`src/rtl/axil_if.sv`:
```
// rtl/axil_if.sv - AXI-Lite bus bundle with manager and peripheral views
// Parameters: DATA_WIDTH, ADDRESS_WIDTH.
// Signals: AW (awaddr/awprot/awvalid/awready), W (wdata/wstrb/wvalid/wready),
//          B (bresp/bvalid/bready), AR (araddr/arprot/arvalid/arready),
//          R (rdata/rresp/rvalid/rready).
interface axil_if #(
    parameter int DATA_WIDTH    = 32,
    parameter int ADDRESS_WIDTH = 32
) ();
    logic [ADDRESS_WIDTH-1:0]  awaddr;
    logic [2:0]                awprot;
    logic                      awvalid;
    logic                      awready;
    logic [DATA_WIDTH-1:0]     wdata;
    logic [DATA_WIDTH/8-1:0]   wstrb;
    logic                      wvalid;
    logic                      wready;
    logic [1:0]                bresp;
    logic                      bvalid;
    logic                      bready;
    logic [ADDRESS_WIDTH-1:0]  araddr;
    logic [2:0]                arprot;
    logic                      arvalid;
    logic                      arready;
    logic [DATA_WIDTH-1:0]     rdata;
    logic [1:0]                rresp;
    logic                      rvalid;
    logic                      rready;

    modport peripheral (
        input  awaddr, awprot, awvalid, wdata, wstrb, wvalid, bready,
               araddr, arprot, arvalid, rready,
        output awready, wready, bresp, bvalid, arready, rdata, rresp, rvalid
    );

    modport manager (
        output awaddr, awprot, awvalid, wdata, wstrb, wvalid, bready,
               araddr, arprot, arvalid, rready,
        input  awready, wready, bresp, bvalid, arready, rdata, rresp, rvalid
    );
endinterface

```
`src/rtl/axil_regfile.sv`:
```
// rtl/axil_regfile.sv - AXI-Lite register file with RO status slots and byte-strobed writes
// Optional feature macro: AXIL_REGFILE_ERR_EN (SLVERR on out-of-range / RO accesses).
// Ports:
//   clock     - single clock
//   reset_n   - asynchronous active-low reset
//   axil      - AXI-Lite peripheral port (axil_if.peripheral)
//   regs_out  - RW register contents, slot i at [i*DATA_WIDTH +: DATA_WIDTH], RO slots 0
//   regs_in   - hardware values returned for RO slots
//   wr_pulse  - one-cycle strobe per register on write commit
module axil_regfile #(
    parameter int                    DATA_WIDTH    = 32,
    parameter int                    ADDRESS_WIDTH = 32,
    parameter int                    NUM_REGS      = 8,
    parameter logic [NUM_REGS-1:0]   RO_MASK       = NUM_REGS'(8'h80),
    parameter logic [DATA_WIDTH-1:0] RESET_VALUE   = '0
) (
    input  logic                           clock,
    input  logic                           reset_n,
    axil_if.peripheral                     axil,
    output logic [NUM_REGS*DATA_WIDTH-1:0] regs_out,
    input  logic [NUM_REGS*DATA_WIDTH-1:0] regs_in,
    output logic [NUM_REGS-1:0]            wr_pulse
);
    localparam int STRB_W   = DATA_WIDTH / 8;
    localparam int ADDR_LSB = $clog2(STRB_W);
    localparam int IDX_W    = $clog2(NUM_REGS);
    localparam logic [1:0] RESP_OKAY   = 2'b00;
    localparam logic [1:0] RESP_SLVERR = 2'b10;

    logic [DATA_WIDTH-1:0]    regs [NUM_REGS];
    logic                     ready_en;
    logic                     aw_full;
    logic [ADDRESS_WIDTH-1:0] aw_addr_q;
    logic                     w_full;
    logic [DATA_WIDTH-1:0]    w_data_q;
    logic [STRB_W-1:0]        w_strb_q;
    logic                     b_valid;
    logic [1:0]               b_resp;
    logic                     r_valid;
    logic [DATA_WIDTH-1:0]    r_data;
    logic [1:0]               r_resp;

    // Address decode for the held write and the incoming read
    logic [ADDRESS_WIDTH-1:0] aw_word;
    logic [ADDRESS_WIDTH-1:0] ar_word;
    logic [IDX_W-1:0]         aw_idx;
    logic [IDX_W-1:0]         ar_idx;
    logic                     aw_in_range;
    logic                     ar_in_range;
    logic                     wr_ok;
    logic [DATA_WIDTH-1:0]    rd_value;

    assign aw_word     = aw_addr_q >> ADDR_LSB;
    assign ar_word     = axil.araddr >> ADDR_LSB;
    assign aw_idx      = aw_word[IDX_W-1:0];
    assign ar_idx      = ar_word[IDX_W-1:0];
    assign aw_in_range = aw_word < ADDRESS_WIDTH'(NUM_REGS);
    assign ar_in_range = ar_word < ADDRESS_WIDTH'(NUM_REGS);
    assign wr_ok       = aw_in_range && !RO_MASK[aw_idx];

    always_comb begin
        rd_value = '0;
        if (ar_in_range) begin
            if (RO_MASK[ar_idx])
                rd_value = regs_in[ar_idx*DATA_WIDTH +: DATA_WIDTH];
            else
                rd_value = regs[ar_idx];
        end
    end

    // Handshake and commit conditions
    logic aw_hs;
    logic w_hs;
    logic ar_hs;
    logic commit;

    assign axil.awready = ready_en && !aw_full;
    assign axil.wready  = ready_en && !w_full;
    assign axil.arready = ready_en && !r_valid;
    assign axil.bvalid  = b_valid;
    assign axil.bresp   = b_resp;
    assign axil.rvalid  = r_valid;
    assign axil.rdata   = r_data;
    assign axil.rresp   = r_resp;

    assign aw_hs  = axil.awvalid && axil.awready;
    assign w_hs   = axil.wvalid && axil.wready;
    assign ar_hs  = axil.arvalid && axil.arready;
    // A complete pair waits for the previous response to drain
    assign commit = aw_full && w_full && !b_valid;

    logic unused_prot;
    assign unused_prot = ^{axil.awprot, axil.arprot};

    always_ff @(posedge clock or negedge reset_n) begin
        if (!reset_n) begin
            for (int i = 0; i < NUM_REGS; i++)
                regs[i] <= RESET_VALUE;
            ready_en  <= 1'b0;
            aw_full   <= 1'b0;
            aw_addr_q <= '0;
            w_full    <= 1'b0;
            w_data_q  <= '0;
            w_strb_q  <= '0;
            b_valid   <= 1'b0;
            b_resp    <= RESP_OKAY;
            r_valid   <= 1'b0;
            r_data    <= '0;
            r_resp    <= RESP_OKAY;
            wr_pulse  <= '0;
        end else begin
            ready_en <= 1'b1;
            wr_pulse <= '0;

            if (aw_hs) begin
                aw_full   <= 1'b1;
                aw_addr_q <= axil.awaddr;
            end
            if (w_hs) begin
                w_full   <= 1'b1;
                w_data_q <= axil.wdata;
                w_strb_q <= axil.wstrb;
            end

            if (b_valid && axil.bready)
                b_valid <= 1'b0;

            if (commit) begin
                aw_full <= 1'b0;
                w_full  <= 1'b0;
                b_valid <= 1'b1;
`ifdef AXIL_REGFILE_ERR_EN
                b_resp  <= wr_ok ? RESP_OKAY : RESP_SLVERR;
`else
                b_resp  <= RESP_OKAY;
`endif
                if (wr_ok) begin
                    for (int j = 0; j < STRB_W; j++)
                        if (w_strb_q[j])
                            regs[aw_idx][j*8 +: 8] <= w_data_q[j*8 +: 8];
                    if (|w_strb_q)
                        wr_pulse[aw_idx] <= 1'b1;
                end
            end

            // rd_value samples pre-write contents when a commit hits the same edge
            if (ar_hs) begin
                r_valid <= 1'b1;
                r_data  <= rd_value;
`ifdef AXIL_REGFILE_ERR_EN
                r_resp  <= ar_in_range ? RESP_OKAY : RESP_SLVERR;
`else
                r_resp  <= RESP_OKAY;
`endif
            end else if (r_valid && axil.rready) begin
                r_valid <= 1'b0;
            end
        end
    end

    for (genvar i = 0; i < NUM_REGS; i++) begin : gen_regs_out
        assign regs_out[i*DATA_WIDTH +: DATA_WIDTH] = RO_MASK[i] ? '0 : regs[i];
    end
endmodule

```
`src/flat_wrapper.sv`:
```
// flat-port wrapper written by rule: the top's interface ports become plain ports
module axil_regfile_flat 
#(
    parameter int                    DATA_WIDTH    = 32,
    parameter int                    ADDRESS_WIDTH = 32,
    parameter int                    NUM_REGS      = 8,
    parameter logic [NUM_REGS-1:0]   RO_MASK       = NUM_REGS'(8'h80),
    parameter logic [DATA_WIDTH-1:0] RESET_VALUE   = '0
)
  (clock, reset_n, regs_out, regs_in, wr_pulse, axil_awaddr, axil_awprot, axil_awvalid, axil_wdata, axil_wstrb, axil_wvalid, axil_bready, axil_araddr, axil_arprot, axil_arvalid, axil_rready, axil_awready, axil_wready, axil_bresp, axil_bvalid, axil_arready, axil_rdata, axil_rresp, axil_rvalid);
  axil_if #(.DATA_WIDTH(DATA_WIDTH), .ADDRESS_WIDTH(ADDRESS_WIDTH)) axil_i ();
  input  logic clock;
  input  logic reset_n;
  output logic [NUM_REGS*DATA_WIDTH-1:0] regs_out;
  input  logic [NUM_REGS*DATA_WIDTH-1:0] regs_in;
  output logic [NUM_REGS-1:0] wr_pulse;
  input wire logic [$bits(axil_i.awaddr)-1:0] axil_awaddr;
  input wire logic [$bits(axil_i.awprot)-1:0] axil_awprot;
  input wire logic [$bits(axil_i.awvalid)-1:0] axil_awvalid;
  input wire logic [$bits(axil_i.wdata)-1:0] axil_wdata;
  input wire logic [$bits(axil_i.wstrb)-1:0] axil_wstrb;
  input wire logic [$bits(axil_i.wvalid)-1:0] axil_wvalid;
  input wire logic [$bits(axil_i.bready)-1:0] axil_bready;
  input wire logic [$bits(axil_i.araddr)-1:0] axil_araddr;
  input wire logic [$bits(axil_i.arprot)-1:0] axil_arprot;
  input wire logic [$bits(axil_i.arvalid)-1:0] axil_arvalid;
  input wire logic [$bits(axil_i.rready)-1:0] axil_rready;
  output wire logic [$bits(axil_i.awready)-1:0] axil_awready;
  output wire logic [$bits(axil_i.wready)-1:0] axil_wready;
  output wire logic [$bits(axil_i.bresp)-1:0] axil_bresp;
  output wire logic [$bits(axil_i.bvalid)-1:0] axil_bvalid;
  output wire logic [$bits(axil_i.arready)-1:0] axil_arready;
  output wire logic [$bits(axil_i.rdata)-1:0] axil_rdata;
  output wire logic [$bits(axil_i.rresp)-1:0] axil_rresp;
  output wire logic [$bits(axil_i.rvalid)-1:0] axil_rvalid;
  assign axil_i.awaddr = axil_awaddr;
  assign axil_i.awprot = axil_awprot;
  assign axil_i.awvalid = axil_awvalid;
  assign axil_i.wdata = axil_wdata;
  assign axil_i.wstrb = axil_wstrb;
  assign axil_i.wvalid = axil_wvalid;
  assign axil_i.bready = axil_bready;
  assign axil_i.araddr = axil_araddr;
  assign axil_i.arprot = axil_arprot;
  assign axil_i.arvalid = axil_arvalid;
  assign axil_i.rready = axil_rready;
  assign axil_awready = axil_i.awready;
  assign axil_wready = axil_i.wready;
  assign axil_bresp = axil_i.bresp;
  assign axil_bvalid = axil_i.bvalid;
  assign axil_arready = axil_i.arready;
  assign axil_rdata = axil_i.rdata;
  assign axil_rresp = axil_i.rresp;
  assign axil_rvalid = axil_i.rvalid;
  axil_regfile #(.DATA_WIDTH(DATA_WIDTH), .ADDRESS_WIDTH(ADDRESS_WIDTH), .NUM_REGS(NUM_REGS), .RO_MASK(RO_MASK), .RESET_VALUE(RESET_VALUE)) u_core (.clock(clock), .reset_n(reset_n), .axil(axil_i), .regs_out(regs_out), .regs_in(regs_in), .wr_pulse(wr_pulse));
endmodule
```
`config.mk`:
```
export PLATFORM = asap7
export DESIGN_NAME = axil_regfile_flat
export DESIGN_NICKNAME = d
export VERILOG_FILES = /design/src/rtl/axil_if.sv /design/src/rtl/axil_regfile.sv /design/src/flat_wrapper.sv
export SDC_FILE = /design/constraint.sdc
export NUM_CORES = 1
export LEC_CHECK = 0
export ABC_AREA = 1
export BUFFER_PORTS_ARGS = -buffer_cell BUFx4_ASAP7_75t_R
export CAP_MARGIN = 10
export CORE_UTILIZATION = 45
export CORNER = TC
export DETAILED_ROUTE_END_ITERATION = 10
export PLACE_DENSITY = 0.71
export SETUP_SLACK_MARGIN = 20.0
export SYNTH_ARGS = -nofsm -noshare
export SYNTH_HDL_FRONTEND = slang
export SYNTH_SLANG_ARGS = --single-unit
```
`constraint.sdc`:
```
# times in ps, capacitances in fF
create_clock -name clock -period 380 [get_ports clock]
set_input_delay 57 -clock clock [delete_from_list [all_inputs] [get_ports clock]]
set_output_delay 57 -clock clock [all_outputs]
set_load 5 [all_outputs]
```
==> run metrics, run 1 <==
power consumption 0.00293 W; setup_tns 0 ps; Finished Core Util 55.9%; Syn Inst Count ~2100; CP startpoint kind flip-flop; Vias ~23000; cells along the critical path NAND2x1 > NOR2x1 > NAND3x1 > NOR2x2 > BUFx4f > NAND3x2 > BUFx8 > NOR3x1 > NOR2x1; GRT Overall Usage ~13%; diodes inserted 0; Power Density 7780 mW/mm^2; critical path depth 9; area grow syn2layout 23.5%; Critical R2R Launch u_core.aw_addr_q[24]; hold_ws roughly 1.7 ps; Critical Path AT a little over 400 ps; Max Buffers Root-to-Sink 3; fraction of registers with async set/reset 100%; VDD IR max roughly 7900 uV; Max Cap Viol 0; final worst slack approximately 35 ps; ys flop type DFFASRHQNx1; Max FO, Critical Path 29; I/O pin count ~670; clock slew at reported path FFs around 18 ps; Overflow after GRT 0; Crit-path slowest cell DFFASRHQNx1; RSZ-0062 raised after global routing no; Fin Clk Skew 11.0 ps; gpl congestion about 0.6; r2r setup slk approximately 35 ps; clock sinks 334; DR pass1 iterations 4; top cells by area, synth DFFASRHQNx1, NOR3x1, AOI21x1, NOR2x1, OAI21x1; Rel. slew slack ~30%; depth of the worst register-to-register path 9; drc violations 0; slew of the pin with the lowest slew margin between 200 and 250 ps; Synth cell types 34; dpl ws around 17 ps; top-count cell post-synth INVx1; WL/cell roughly 2.9 um; Die Area a little under 800 sq um; H-tree Lvls 1; total CTS buffers 21; Starting Density a little under half; die height roughly 28 um; CORE AREA ~670 sq um; Worst-Skew Late Latency around 94 ps; vias in the first global route around 21000; Fill cells roughly 3500; Synth Register Bits approximately 330; Buf+Inv Stages, Crit Path 2; crit end category flip-flop; Avg Cell Area, Syn 0.142 sq um; fin. max-slew vios 0; row count 96; largest net degree at the start of global routing 74; final period utilization 90.8%; slowest stage delay, CP around 66 ps; Post-Syn Area a little over 300 sq um; Yosys top cell by area DFFASRHQNx1; CTS tree built; f_max approximately 2.9 GHz; register area share after synthesis 41.6%; endpoints failing setup 0; WS Path Type reg -> reg; global-route wire length before repair 13.1 mm; WP data required between 400 and 500 ps; hpwl dp 6.54 mm; reg2reg end u_core.regs_out[109]; Synth top cells by count INVx1, DFFASRHQNx1, NOR2x1, AOI21x1, NOR3x1; HP Class in -> async; post-synth top area share 41.6%; layout net count 3276; most numerous cell on the critical path NOR2x1; Root Buffer BUFx8; Ys Warns 1; Worst path top cell family by delay simple AND/OR/NAND/NOR gates; Die Wd roughly 28 um; Vias/cell between 7 and 8; Port Buf Inserts between 400 and 500; LEAKAGE 303 nW; crit path time final around 350 ps; antenna-violating nets left 0; Final Hold Viols 0; status completed; WL final about 9.1 mm; share of post-route cells with drive strength above 1 slightly below 30%; 1st-iter DRT viols ~440
-- logic make-up (layout without fill, tap and decap cells) --
| group | count (synthesis) | count (layout) | synth area share, % |
|---|---|---|---|
| other | 2 | 372 | 0.0287 |
| AOI/OAI and AO/OA | 700 | 700 | 25.1 |
| DFF | 334 | 334 | 41.6 |
| and+or+nand+nor | 557 | 557 | 22.4 |
| buffers and inverters | 553 | 957 | 10.9 |
-- layout by cell type (no fill, tap or decap), types with 8 or more instances in the layout --
cell type,count
INVx1,342
OAI21x1,147
OR4x1,12
BUFx6f,22
AND2x2,12
NOR2x2,47
DFFASRHQNx1,334
AND3x1,14
NOR3x2,19
NOR3x1,159
TIELOx1,37
AOI21x1,168
BUFx10,9
OA21x2,159
BUFx2,76
AO21x1,162
OAI22x1,31
AOI22x1,31
BUFx4,401
BUFx3,67
NAND2x1,57
NOR2x1,215
BUFx16f,18
TIEHIx1,335
OR2x2,8
-- area by class of cell --
class / count / area, sq um / share of cell area [%]
well taps: 241 / 7.03 / 1.87
clock buffers: 28 / 7.33 / 1.95
inverters: 349 / 15.6 / 4.14
multi-input cells: 1257 / 145 / 38.7
clock inverters: 8 / 0.671 / 0.178
repair buffers: 572 / 57.2 / 15.2
tie cells: 372 / 16.3 / 4.33
flip-flops and latches: 334 / 127 / 33.7
-- metal layers --
metal / wire length [um] / global-route usage (%) / vias to the layer above
M1: - / - / 8017
M2: 3260 / 33.4 / 13000
M3: 4200 / 26.3 / 1887
M4: 1350 / 4.43 / 234
M5: 242 / 2.20 / 0
M6: 0 / 0 / 0
M7: 0 / 0 / -
-- worst register-to-register path: stages, from the launching register on --
cell         delay [ps]
DFFASRHQNx1          66
NAND2x1              22
NOR2x1               21
NAND3x1              29
NOR2x2               20
BUFx4f               31
NAND3x2              17
BUFx8                39
NOR3x1               58
NOR2x1               17
-- worst max-delay path by stage --
stage | start | to | slack [ps]
CTS | u_core.aw_addr_q[25] | u_core.regs_out[68] | 19
floorplan | u_core.aw_addr_q[2] | u_core.regs_out[91] | 58
detailed placement | u_core.aw_addr_q[24] | u_core.regs_out[74] | 17
global placement | u_core.aw_addr_q[24] | u_core.regs_out[77] | 21
global route | u_core.aw_addr_q[24] | u_core.regs_out[106] | 23
finish | u_core.aw_addr_q[24] | u_core.regs_out[109] | 35
-- metrics by stage --
step / std cells / area (sq um)
2_1_floorplan: 2516 / 321
3_3_place_gp: 3035 / 360
3_5_place_dp: 3035 / 360
4_1_cts: 3144 / 374
5_1_grt: 3161 / 376
6_report: 3161 / 376
-- state kept, by name (all words and copies together) (netlist names) --
signal,flops
u_core.axil.rdata,32
u_core.regs_out,224
u_core.axil.bvalid,1
u_core.w_strb_q,4
u_core.ready_en,1
u_core.w_data_q,32
u_core.wr_pulse,7
u_core.axil.rvalid,1
u_core.aw_addr_q,30
u_core.aw_full,1
u_core.w_full,1
-- repair_timing --
| action | in CTS | in global routing |
|---|---|---|
| setup buffers | 0 | 17 |
| gates resized for setup | 4 | 7 |
| hold endpoints to repair | 149 | 0 |
| pin swaps | 1 | 4 |
| hold buffers | 73 | 0 |
| setup endpoints to repair | 10 | 102 |
-- report_power, final --
part / internal, W / total [W] / switching (W)
clock: 0.000413 / 0.000804 / 0.000391
sequential: 0.000812 / 0.000910 / 0.0000981
combinational: 0.000321 / 0.00121 / 0.000892
total: 0.00155 / 0.00293 / 0.00138
Note: power is estimated with default switching activity, not from simulation.
==> inputs of run 2 (changes only) <==
ABC_AREA = default   (was 1)
PLACE_DENSITY = 0.73   (was 0.71)
==> run metrics, run 2 <==
f_max 2.83 GHz (-2.5%); Critical Path AT 423 ps (+10 ps); CORE AREA 568 sq um (-16%); antenna-violating nets left 0 (unchanged); Pint 0.00141 W (-8.8%); hpwl dp 5.72 mm (-13%); drc violations 0 (unchanged); top-count cell post-synth DFFASRHQNx1; crit end category flip-flop; Die Wd 26.0 um (-7.3%); DR WL M4 1.33 mm (-1.3%); Vias/cell 7.51 (+2.7%); Syn Inst Count 1800 (-16%); Synth Register Bits 334 (unchanged); Switch Pwr 0.000976 W (-29%); I/O pin count 674 (unchanged); Buf+Inv Stages, Crit Path 1 (-1); share of post-route cells with drive strength above 1 34.7% (+5.0 points); register area share after synthesis 49.0% (+7.4 points); 1st-iter DRT viols 460 (+3.8%); Port Buf Inserts 402 (unchanged); RSZ-0062 raised after global routing yes; post-layout instance area 326 sq um (-13%); Power Density 7320 mW/mm^2 (-5.9%); Max Buffers Root-to-Sink 3 (unchanged); clock slew at reported path FFs 19 ps (about the same); Vias 20500 (-11%); clock sinks 334 (unchanged); area grow syn2layout 26.0%; sequential share of power 44.3% (+13 points); fin. max-slew vios 0 (unchanged); Critical R2R Launch u_core.aw_addr_q[3]; Post-Syn Area 259 sq um (-15%); Worst-Skew Late Latency 94 ps (about the same); max reg flops 224 (unchanged); WL final 7.62 mm (-16%); Yosys top cell by area DFFASRHQNx1; Max Cap Viol 0 (unchanged); GRT Overall Usage 13.2% (-0.26 points); global-route wire length before repair 11.1 mm (-15%); WS Path Type reg -> reg; Overflow after GRT 0 (unchanged); endpoints failing setup 0 (unchanged); cells along the critical path INVx1 > OR3x1 > NOR2x1 > AOI21x1; Fin Clk Skew 13.4 ps (+2.40 ps); HP Class in -> reg; gpl congestion 0.636 (+6.4%); Starting Density 45.5% (+0.27 points); M2 WL 2.62 mm (-20%); H-tree Lvls 1 (unchanged); placed inst area 313 sq um (-13%); CP startpoint u_core.aw_addr_q[3]; VDD IR max 4860 uV (-38%); top cells by area, synth DFFASRHQNx1, OA21x2, AO221x1, NAND2x1, INVx1; WP data required 449 ps (about the same); M3 wire len 3.45 mm (-18%); layout net count 2905 (-11%); die height 26.0 um (-7.3%); Rel. slew slack 25.4% (-5.0 points); diodes inserted 0 (unchanged); largest net degree at the start of global routing 79 (+6.8%); Ys Warns 1 (unchanged); total CTS buffers 19 (-9.5%); fraction of registers with async set/reset 100% (unchanged); crit path time final 354 ps (+8.83 ps); ys flop type DFFASRHQNx1; Clk network pwr share 32.1% (+4.6 points); WL/cell 2.80 um (-2.3%); Max FO, Critical Path 18 (-38%); CP startpoint kind flip-flop; status completed; part of the power in combinational logic 23.6% (-18 points); DR pass1 iterations 5 (+1); post-synth top area share 49.0% (+7.4 points); Synth cell types 31 (-8.8%); slowest stage delay, CP 93 ps (+27 ps); row count 88 (-8.3%); CTS tree built; Root Buffer BUFx8; final period utilization 93.1% (+2.3 points); hold_sp axil_awaddr[19]; dpl ws 34.2 ps (+17.0 ps); Sw Share 40.9% (-6.3 points); PostCTS Resize Cnt 0 (-4); slew of the pin with the lowest slew margin 239 ps (+15.9 ps); vias in the first global route 18500 (-9.9%); Worst path top cell family by delay simple AND/OR/NAND/NOR gates; Crit-path slowest cell DFFASRHQNx1; Final Hold Viols 0 (unchanged); Synth top cells by count DFFASRHQNx1, INVx1, OA21x2, NAND2x1, BUFx2; commonest non-fill, non-tap cells in the layout BUFx4, TIEHIx1, DFFASRHQNx1, INVx1, OA21x2; Die Area 675 sq um (-14%); Avg Cell Area, Syn 0.144 sq um (+1.3%); commonest non-fill, non-tap cell in the layout BUFx4; LEAKAGE 273 nW (-9.8%); setup_tns 0 ps (unchanged); final worst slack 26.1 ps (-8.83 ps)
run 2: what timing repair did:
action,CTS,global route
setup buffers,0,0
hold endpoints to repair,113,0
setup endpoints to repair,0,7
hold buffers,71,0
run 2: area by class of cell:
type | instances | area, sq um
Clock inverter | 11 | 1.76
Fill cell | 2767 | 242
Tap cell | 176 | 5.13
Tie cell | 372 | 16.3
Inverter | 314 | 13.8
Multi-Input combinational cell | 989 | 106
Sequential cell | 334 | 127
Clock buffer | 23 | 6.44
Timing Repair Buffer | 506 | 49.8
run 2: kinds of logic (layout without fill, tap and decap cells):
family / Yosys count / after routing / share of synthesized area [%]
buf+inv: 475 / 854 / 10.0
simple gates: 391 / 391 / 15.4
other cells: 2 / 372 / 0.0338
compound gates: 598 / 598 / 25.6
flops: 334 / 334 / 49.0
run 2: path summary, 6_finish.rpt:
kind	slack [ps]	endpoint	cells after the start
min in group asynchronous	9	u_core.aw_addr_q[2]	3
setup / recovery	26	u_core.regs_out[59]	4
hold reg to reg	56	u_core.axil.rdata[1]	1
max in group asynchronous	273	u_core.aw_addr_q[10]	3
hold / removal	6	u_core.aw_addr_q[19]	3
setup reg to reg	26	u_core.regs_out[59]	4
run 2: per-stage QoR:
step	std cells	hold slack [ps]	util (%)	power, W
final	2725	6.05	57.3	0.00239
after global routing	2725	1.71	57.3	0.00245
after CTS	2725	2.82	57.3	0.00238
after detailed placement	2620	56.8	55.0	0.00162
after global placement	2620	56.5	55.0	0.00161
after floorplan	2170	35.8	-	0.00150
run 2: routing by layer:
metal  up-vias  share of wire (%)  track usage (%)
M1        7014                  -                -
M2       11300                 34             32.1
M3        1955                 45             25.3
M4         235                 17             5.49
M5           5                2.9             2.35
M6           0              0.092                0
M7           -                  0                0
run 2: power groups by stage:
stage,Clock (W),Combinational (W),Sequential [W]
floorplan,0,0.000626,0.000878
global placement,0,0.000537,0.00107
detailed placement,0,0.000545,0.00107
CTS,0.000768,0.000559,0.00105
global route,0.000799,0.000590,0.00106
finish,0.000766,0.000563,0.00106
run 2: worst min-delay path, stage by stage:
cell    delay [ps]
BUFx2           15
BUFx4           24
AO21x1          20
==> inputs of run 3 (changes only) <==
==> constraint.sdc (replaced) <==
# times in ps, capacitances in fF
create_clock -name clock -period 380 [get_ports clock]
set_input_delay 38 -clock clock [delete_from_list [all_inputs] [get_ports clock]]
set_output_delay 38 -clock clock [all_outputs]
set_load 5 [all_outputs]
==> run metrics, run 3 (synthesis results as in run 2) <==
WL/cell 2.76 um (-1.5%); Max FO, Critical Path 13 (-5); Pint 0.00144 W (+2.1%); gpl congestion 0.617 (-2.9%); max reg flops 224 (unchanged); DR pass1 iterations 4 (-1); clock slew at reported path FFs 21 ps (+2 ps); f_max 2.83 GHz (about the same); Final Hold Viols 0 (unchanged); largest net degree at the start of global routing 89 (+13%); commonest non-fill, non-tap cells in the layout BUFx4, TIEHIx1, DFFASRHQNx1, INVx1, OA21x2; Vias 20800 (+1.5%); row count 88 (unchanged); Crit-path slowest cell OR5x1; Starting Density 45.5% (unchanged); global-route wire length before repair 11.2 mm (+1.2%); CTS tree built; fin. max-slew vios 0 (unchanged); status completed; commonest non-fill, non-tap cell in the layout BUFx4; GRT Overall Usage 13.4% (+0.16 points); drc violations 0 (unchanged); Max Buffers Root-to-Sink 3 (unchanged); Switch Pwr 0.000960 W (-1.6%); hpwl dp 5.66 mm (-0.95%); Vias/cell 7.44 (-0.96%); Max Cap Viol 0 (unchanged); Clk network pwr share 31.9% (-0.2 points); dpl ws 36.0 ps (+1.83 ps); crit end category flip-flop; Power Density 7270 mW/mm^2 (-0.75%); WS Path Type reg -> reg; slew of the pin with the lowest slew margin 168 ps (-70.7 ps); Port Buf Inserts 402 (unchanged); area grow syn2layout 27.7%; Fin Clk Skew 10.2 ps (-3.21 ps); endpoints failing setup 0 (unchanged); Sw Share 40.0% (-0.88 points); Overflow after GRT 0 (unchanged); clock sinks 334 (unchanged); sequential share of power 44.0% (-0.3 points); 1st-iter DRT viols 526 (+14%); slowest stage delay, CP 88 ps (-5 ps); HP Class in -> reg; Critical Path AT 418 ps (-5 ps); part of the power in combinational logic 24.1% (+0.5 points); H-tree Lvls 1 (unchanged); Finished Core Util 58.1% (+0.78 points); RSZ-0062 raised after global routing yes; Die Area 675 sq um (unchanged); Root Buffer BUFx8; WP data required 444 ps (-5 ps); I/O pin count 674 (unchanged); total CTS buffers 19 (unchanged); CP startpoint kind flip-flop; CORE AREA 568 sq um (unchanged); setup_tns 0 ps (unchanged); Die Wd 26.0 um (unchanged); r2r setup slk 26 ps (about the same); final worst slack 26.3 ps (+0.129 ps); Worst-Skew Late Latency 91 ps (-4 ps); LEAKAGE 278 nW (+1.7%); share of post-route cells with drive strength above 1 36.5% (+1.7 points); cells along the critical path AND4x1 > NAND3x1 > OR5x1 > BUFx3 > OA21x2 > AOI21x1; post-CTS setup buffers 0 (unchanged); WL final 7.70 mm (+0.94%); die height 26.0 um (unchanged); Rel. slew slack 47.5% (+22 points); hold_ws 6.12 ps (+0.0650 ps); antenna-violating nets left 0 (unchanged); layout net count 2973 (+2.3%); diodes inserted 0 (unchanged); final period utilization 93.1% (about the same); VDD IR max 4760 uV (-1.9%); vias in the first global route 18700 (+1.1%); crit path time final 354 ps (-0.129 ps)
run 3: final timing paths:
check	start	to	cells past startpoint
worst max-delay path	u_core.aw_addr_q[10]	u_core.regs_out[58]	6
worst min-delay path	axil_wdata[4]	u_core.w_data_q[4]	4
worst max register to register	u_core.aw_addr_q[10]	u_core.regs_out[58]	6
min in group asynchronous	reset_n	u_core.regs_out[106]	4
max in group asynchronous	reset_n	u_core.aw_addr_q[7]	4
worst min register to register	u_core.axil.rdata[2]	u_core.axil.rdata[2]	1
run 3: worst max-delay path, delay by kind of cell, from the launching register on:
kind | cells | cell delay, ps
simple gates | 3 | 161
compound gates | 2 | 45
buf+inv | 1 | 49
flops | 1 | 63
run 3: per-layer routing:
layer	wire length [um]	track usage (%)	vias to the layer above
M1	-	-	7149
M4	1370	5.92	229
M7	4	0.0747	-
M6	1	0	2
M5	223	2.19	6
M2	2570	31.6	11300
M3	3530	26.1	2075
run 3: stage by stage:
| stage | cell area (sq um) | power, W | instances |
|---|---|---|---|
| final | 330 | 0.00240 | 2792 |
| after global routing | 330 | 0.00247 | 2792 |
| after CTS | 330 | 0.00239 | 2792 |
| after detailed placement | 312 | 0.00161 | 2619 |
| after global placement | 312 | 0.00161 | 2619 |
| after floorplan | 275 | 0.00150 | 2170 |
run 3: final cells by class:
class | count | area [sq um]
tie cells | 372 | 16.3
clock buffers | 27 | 7.04
inverters | 314 | 13.8
multi-input cells | 989 | 106
clock inverters | 6 | 0.554
fillers | 2807 | 238
flip-flops and latches | 334 | 127
repair buffers | 574 | 54.8
well taps | 176 | 5.13
run 3: what timing repair did:
| item | in CTS | in global routing |
|---|---|---|
| hold buffers | 140 | 0 |
| hold endpoints to repair | 156 | 0 |
| endpoints found under the setup margin | 0 | 5 |
run 3: power groups by stage:
stage          combinational, W  clock [W]  sequential [W]
5_1_grt                0.000605   0.000796         0.00107
3_3_place_gp           0.000536          0         0.00107
4_1_cts                0.000570   0.000768         0.00106
3_5_place_dp           0.000543          0         0.00107
2_1_floorplan          0.000626          0        0.000878
6_report               0.000579   0.000765         0.00106
